$ cat src/rtl/gf128_clmul_seq_if.sv
// gf128_clmul_seq_if: operand and product handshake bundle for the carry-less multiplier
interface gf128_clmul_seq_if;
  logic in_valid;
  logic in_ready;
  logic [127:0] a;
  logic [127:0] b;
  logic out_valid;
  logic out_ready;
  logic [255:0] p;
  logic busy;
  modport master(output in_valid, a, b, out_ready, input in_ready, out_valid, p, busy);
  modport slave(input in_valid, a, b, out_ready, output in_ready, out_valid, p, busy);
endinterface

$ cat src/rtl/gf128_clmul_seq.sv
// gf128_clmul_seq: digit-serial MSB-first carry-less 128x128 multiplier producing the unreduced 256-bit product
module gf128_clmul_seq #(
  parameter int DIGIT_W = 8
) (
  input logic clk,
  input logic rst,
  gf128_clmul_seq_if.slave bus
);
  localparam int N = 128 / DIGIT_W;
  localparam int CW = $clog2(N);
  if (DIGIT_W < 1 || DIGIT_W > 32 || (DIGIT_W & (DIGIT_W - 1)) != 0) begin : g_bad_digit
    $error("gf128_clmul_seq: DIGIT_W must be 1, 2, 4, 8, 16 or 32");
  end
  typedef enum logic [1:0] {IDLE, BUSY, DONE} state_t;
  state_t state_q;
  logic in_ready_q, out_valid_q, busy_q;
  logic [127:0] a_q, b_q;
  logic [255:0] acc_q, acc_d, pp;
  logic [CW-1:0] cnt_q;
  // b_q shifts left each step so the current digit always sits in its top DIGIT_W bits
  always_comb begin
    pp = '0;
    for (int j = 0; j < DIGIT_W; j++) pp ^= b_q[128-DIGIT_W+j] ? {128'b0, a_q} << j : 256'b0;
    acc_d = (acc_q << DIGIT_W) ^ pp;
  end
  always_ff @(posedge clk) begin
    if (rst) begin
      state_q <= IDLE;
      in_ready_q <= 1'b1;
      out_valid_q <= 1'b0;
      busy_q <= 1'b0;
      acc_q <= '0;
      cnt_q <= '0;
    end else begin
      case (state_q)
        IDLE: if (bus.in_valid) begin
          a_q <= bus.a;
          b_q <= bus.b;
          acc_q <= '0;
          cnt_q <= '0;
          in_ready_q <= 1'b0;
          busy_q <= 1'b1;
          state_q <= BUSY;
        end
        BUSY: begin
          acc_q <= acc_d;
          b_q <= b_q << DIGIT_W;
          cnt_q <= cnt_q + 1'b1;
          if (cnt_q == CW'(N - 1)) begin
            out_valid_q <= 1'b1;
            state_q <= DONE;
          end
        end
        DONE: if (bus.out_ready) begin
          out_valid_q <= 1'b0;
          busy_q <= 1'b0;
          in_ready_q <= 1'b1;
          state_q <= IDLE;
        end
        default: state_q <= IDLE;
      endcase
    end
  end
  assign bus.in_ready = in_ready_q;
  assign bus.out_valid = out_valid_q;
  assign bus.busy = busy_q;
  assign bus.p = acc_q;
endmodule

$ cat src/flat_wrapper.sv
// flat-port wrapper written by rule: the top's interface ports become plain ports
module gf128_clmul_seq_flat 
#(
  parameter int DIGIT_W = 8
)
  (clk, rst, bus_in_valid, bus_a, bus_b, bus_out_ready, bus_in_ready, bus_out_valid, bus_p, bus_busy);
  gf128_clmul_seq_if bus_i ();
  input logic clk;
  input logic rst;
  input wire logic [$bits(bus_i.in_valid)-1:0] bus_in_valid;
  input wire logic [$bits(bus_i.a)-1:0] bus_a;
  input wire logic [$bits(bus_i.b)-1:0] bus_b;
  input wire logic [$bits(bus_i.out_ready)-1:0] bus_out_ready;
  output wire logic [$bits(bus_i.in_ready)-1:0] bus_in_ready;
  output wire logic [$bits(bus_i.out_valid)-1:0] bus_out_valid;
  output wire logic [$bits(bus_i.p)-1:0] bus_p;
  output wire logic [$bits(bus_i.busy)-1:0] bus_busy;
  assign bus_i.in_valid = bus_in_valid;
  assign bus_i.a = bus_a;
  assign bus_i.b = bus_b;
  assign bus_i.out_ready = bus_out_ready;
  assign bus_in_ready = bus_i.in_ready;
  assign bus_out_valid = bus_i.out_valid;
  assign bus_p = bus_i.p;
  assign bus_busy = bus_i.busy;
  gf128_clmul_seq #(.DIGIT_W(DIGIT_W)) u_core (.clk(clk), .rst(rst), .bus(bus_i));
endmodule
$ cat config.mk
export PLATFORM = ihp-sg13g2
export DESIGN_NAME = gf128_clmul_seq_flat
export DESIGN_NICKNAME = d
export VERILOG_FILES = /design/src/rtl/gf128_clmul_seq_if.sv /design/src/rtl/gf128_clmul_seq.sv /design/src/flat_wrapper.sv
export SDC_FILE = /design/constraint.sdc
export NUM_CORES = 2
export LEC_CHECK = 0
export ABC_AREA = 0
export BUFFER_PORTS_ARGS = -buffer_cell sg13g2_buf_4
export CORE_UTILIZATION = 42
export DETAILED_ROUTE_END_ITERATION = 16
export SLEW_MARGIN = 15
export SYNTH_ARGS = -nofsm -noshare
export SYNTH_HDL_FRONTEND = slang
export SYNTH_SLANG_ARGS = --single-unit
$ cat constraint.sdc
create_clock -name clk -period 2 [get_ports clk]
set_input_delay 0.1 -clock clk [delete_from_list [all_inputs] [get_ports clk]]
set_output_delay 0.1 -clock clk [all_outputs]
set_load 0.02 [all_outputs]
==> metrics.md <==
| Metric | Value |
|---|---|
| Placed cells | about 5400 |
| Post-synth top area cell | dfrbpq_1 |
| Die W | 435.1 um |
| Ys Warns | 1 |
| RSZ-0062 raised after global routing | no |
| Initial core utilization | 42.37% |
| Via density | 5.268 |
| Mean Syn Cell Area | 16.19 um^2 |
| GRT Total Usage | between 10% and 20% |
| Reg-to-Reg Start | u_core.state_q[0] |
| Global route total overflow | 0 |
| Pre-Repair DR Iteration Count | 4 |
| Core area | 158700 um^2 |
| Most used cell, CP | buf_1 |
| Crit path buf inv count | 7 |
| Critical Path AT | 2000 ps |
| Crit path kind | in -> reg |
| Worst Skew | between 30 and 40 ps |
| WP depth | 10 |
| Required time of the critical path | ~2200 ps |
| Post-synthesis xor/xnor area fraction | 21.93% |
| Critical path, cell by cell | dlygate4sd3_1 -> buf_4 -> o21ai_1 -> buf_1 -> buf_1 -> buf_1 -> buf_1 -> buf_1 -> a22oi_1 -> nor2_1 |
| Post-CTS Resized | 0 |
| Hold Crit Depth | 3 |
| R2r worst-path depth | 8 |
| CP max stage delay | 360 ps |
| Simple-Gate Fraction of Synth Area | 18.65% |
| Hold endpoint | u_core.b_q[122] |
| Violation count after the first detailed-routing iteration | 1490 |
| Non-filler instance count after layout | 5719 |
| CTS H-Tree Depth | 4 |
| Synth unique cells | 28 |
| Fmax | 566.5 MHz |
| Post-place instance area | 76270 um^2 |
| Max-fanout violation count | 1 |
| Most frequent cells in the layout | xnor2_1, nand2_1, buf_4 |
| Share of layout cells above drive strength 1 | 17.19% |
| Power per Cell Area | 538.5 nW/um^2 |
| CP Launch Type | input pin |
| Vias after detailed routing | 30129 |
| Mux cell area share after synthesis | under 10% |
| Clock Tree Root | buf_16 |
| Slew of the pin with the lowest slew margin | a little under 500 ps |
| Worst VDD drop | 0.05171 V |
| Die Footprint | 189300 um^2 |
| Num CTS Buffers | between 80 and 90 |
| Peak fanout along the critical path | 8 |
| GPL Wtd Cong | around 0.57 |
| Total of max-cap violations | 0 |
| DRT Wirelength | 157.3 mm |
| Leakage | 5251 nW |
| Fin Setup TNS | 0 ps |
| Register area share after synthesis | a little under two fifths |
| Rows | 105 |
| Synth Register Bits | about 520 |
| CTS tree | done |
| Post-CTS Setup Bufs | 0 |
| Final HPWL DP | 123.1 mm |
| I/O Pins | just over 500 |
| First-pass GRT wire length | 236.7 mm |
| Hold_buf cts | 254 |
| TAP cells | 0 |
| Area grow syn2layout | 26.24% |
| Clock Path Buffers | 3 |
| Largest net degree at the start of global routing | 17 |
| Crit path time final | 1765 ps |
| Initial antenna violation count | 0 |
| Port bufs | 518 |
| Later-pin clock latency in the skew report | 360 ps |
| Post-route DRC | 0 |
| Total power draw | about 46 mW |
| Clock Sinks | 521 |
| Synth top area cells | dfrbpq_1, xnor2_1, nand2_1 |
| Final worst-path cycle share | around nine tenths |
| Synth top area share | 37.96% |
| CTS clk-pin slew, worst paths | around 30 ps |
| HP Start | bus_b[122] |
| Run status | finished, violations left |
| Vias in the first global route | 31722 |
| Syn Inst Count | 4153 |
| Flop-to-flop setup slack | 260 ps |
| R2r endpoint | u_core.bus.p[244] |
| Failing checks | max-fanout violations |
| Slowest CP cell | dlygate4sd3_1 |
| # diodes | 0 |
| Most common cell after layout, fill and taps aside | xnor2_1 |
| Mapped Area | 67240 um^2 |
| DR WL/cell | about 28 um |
| Final Cell Area | 84890 um^2 |
| Final hold viol count | 0 |
| Compound-Gate Fraction of Synth Area | 7.356% |
| Die Y | 435.1 um |
| Crit end category | register |
| Crit-path leading delay family | buffers and inverters |
| Worst hold path class | in -> reg |
| Largest family of logic cells by synthesized area | XOR/XNOR gates |
| Final number of setup-violating endpoints | 0 |
| Rel. slew slack | 80.40% |
| Max Slew Vio Count | 0 |
| ANT nets after route | 0 |
| Final #Nets | roughly 6000 |
## worst max path at each step
stage	from	endpoint	slack, ps
final	bus_in_valid	u_core.bus.p[244]	230
after global routing	u_core.b_q[123]	u_core.bus.p[97]	170
after CTS	u_core.state_q[0]	u_core.bus.p[240]	270
after detailed placement	u_core.state_q[0]	u_core.bus.p[240]	260
after global placement	u_core.state_q[0]	u_core.bus.p[244]	290
after floorplan	u_core.b_q[122]	u_core.bus.p[112]	890
## cell type report
class                           count  area (um^2)
Fill cell                        8808        73810
Multi-Input combinational cell   3217        34560
Sequential cell                   521        25520
Timing Repair Buffer             1350        16500
Clock buffer                       98         4445
Tie cell                          521         3781
Inverter                           11        72.58
Clock inverter                      1        5.443
## synthesized netlist by cell type (all sizes together)
cell type and count:
a21o 2, a21oi 244, a22oi 140, and2 112, buf 403, dfrbpq 521
inv 11, mux2 128, nand2 1149, nand2b 4, nand3 11, nor2 272
nor2b 2, nor3 4, o21ai 131, or2 1, or3 1, tiehi 1
xnor2 885, xor2 131
## per-layer routing
layer,global-route usage (%),wire length (um),vias up
Metal1,-,-,16088
Metal2,25.79,83360,13543
Metal3,17.32,70280,496
Metal4,0.1538,3657,2
Metal5,0,4,-
## tightest hold or removal path, stage by stage
cell and delay (ps):
buf_4 60, a21oi_1 130, a21oi_1 80
## cells by family after synthesis
family | Yosys count
AND/OR/NAND/NOR | 1556
XOR/XNOR | 1016
flip-flops | 521
AO/OA/AOI/OAI | 517
buffers and inverters | 414
multiplexers | 128
other | 1
## where the power goes
group | internal, mW | switching, mW
clock network | 7.11 | 3.52
logic | 8.27 | 8.79
registers | 16.6 | 1.42
## sequential cells by signal (all words and copies together), names as in the netlist
signal / count
u_core.b_q: 128
u_core.a_q: 128
u_core.bus.out_valid: 1
u_core.bus.busy: 1
u_core.bus.p: 256
u_core.bus.in_ready: 1
u_core.state_q: 2
u_core.cnt_q: 4
## metrics by stage
step           setup WS, ps  util [%]  hold WS (ps)
3_3_place_gp          295.0     48.06         275.7
5_1_grt               166.6     53.49         44.86
4_1_cts               269.8     53.48         11.36
3_5_place_dp          257.7     48.06         282.6
2_1_floorplan         891.1         -         198.8
6_report              234.8     53.49         74.73
(Power assumes the default switching activity.)
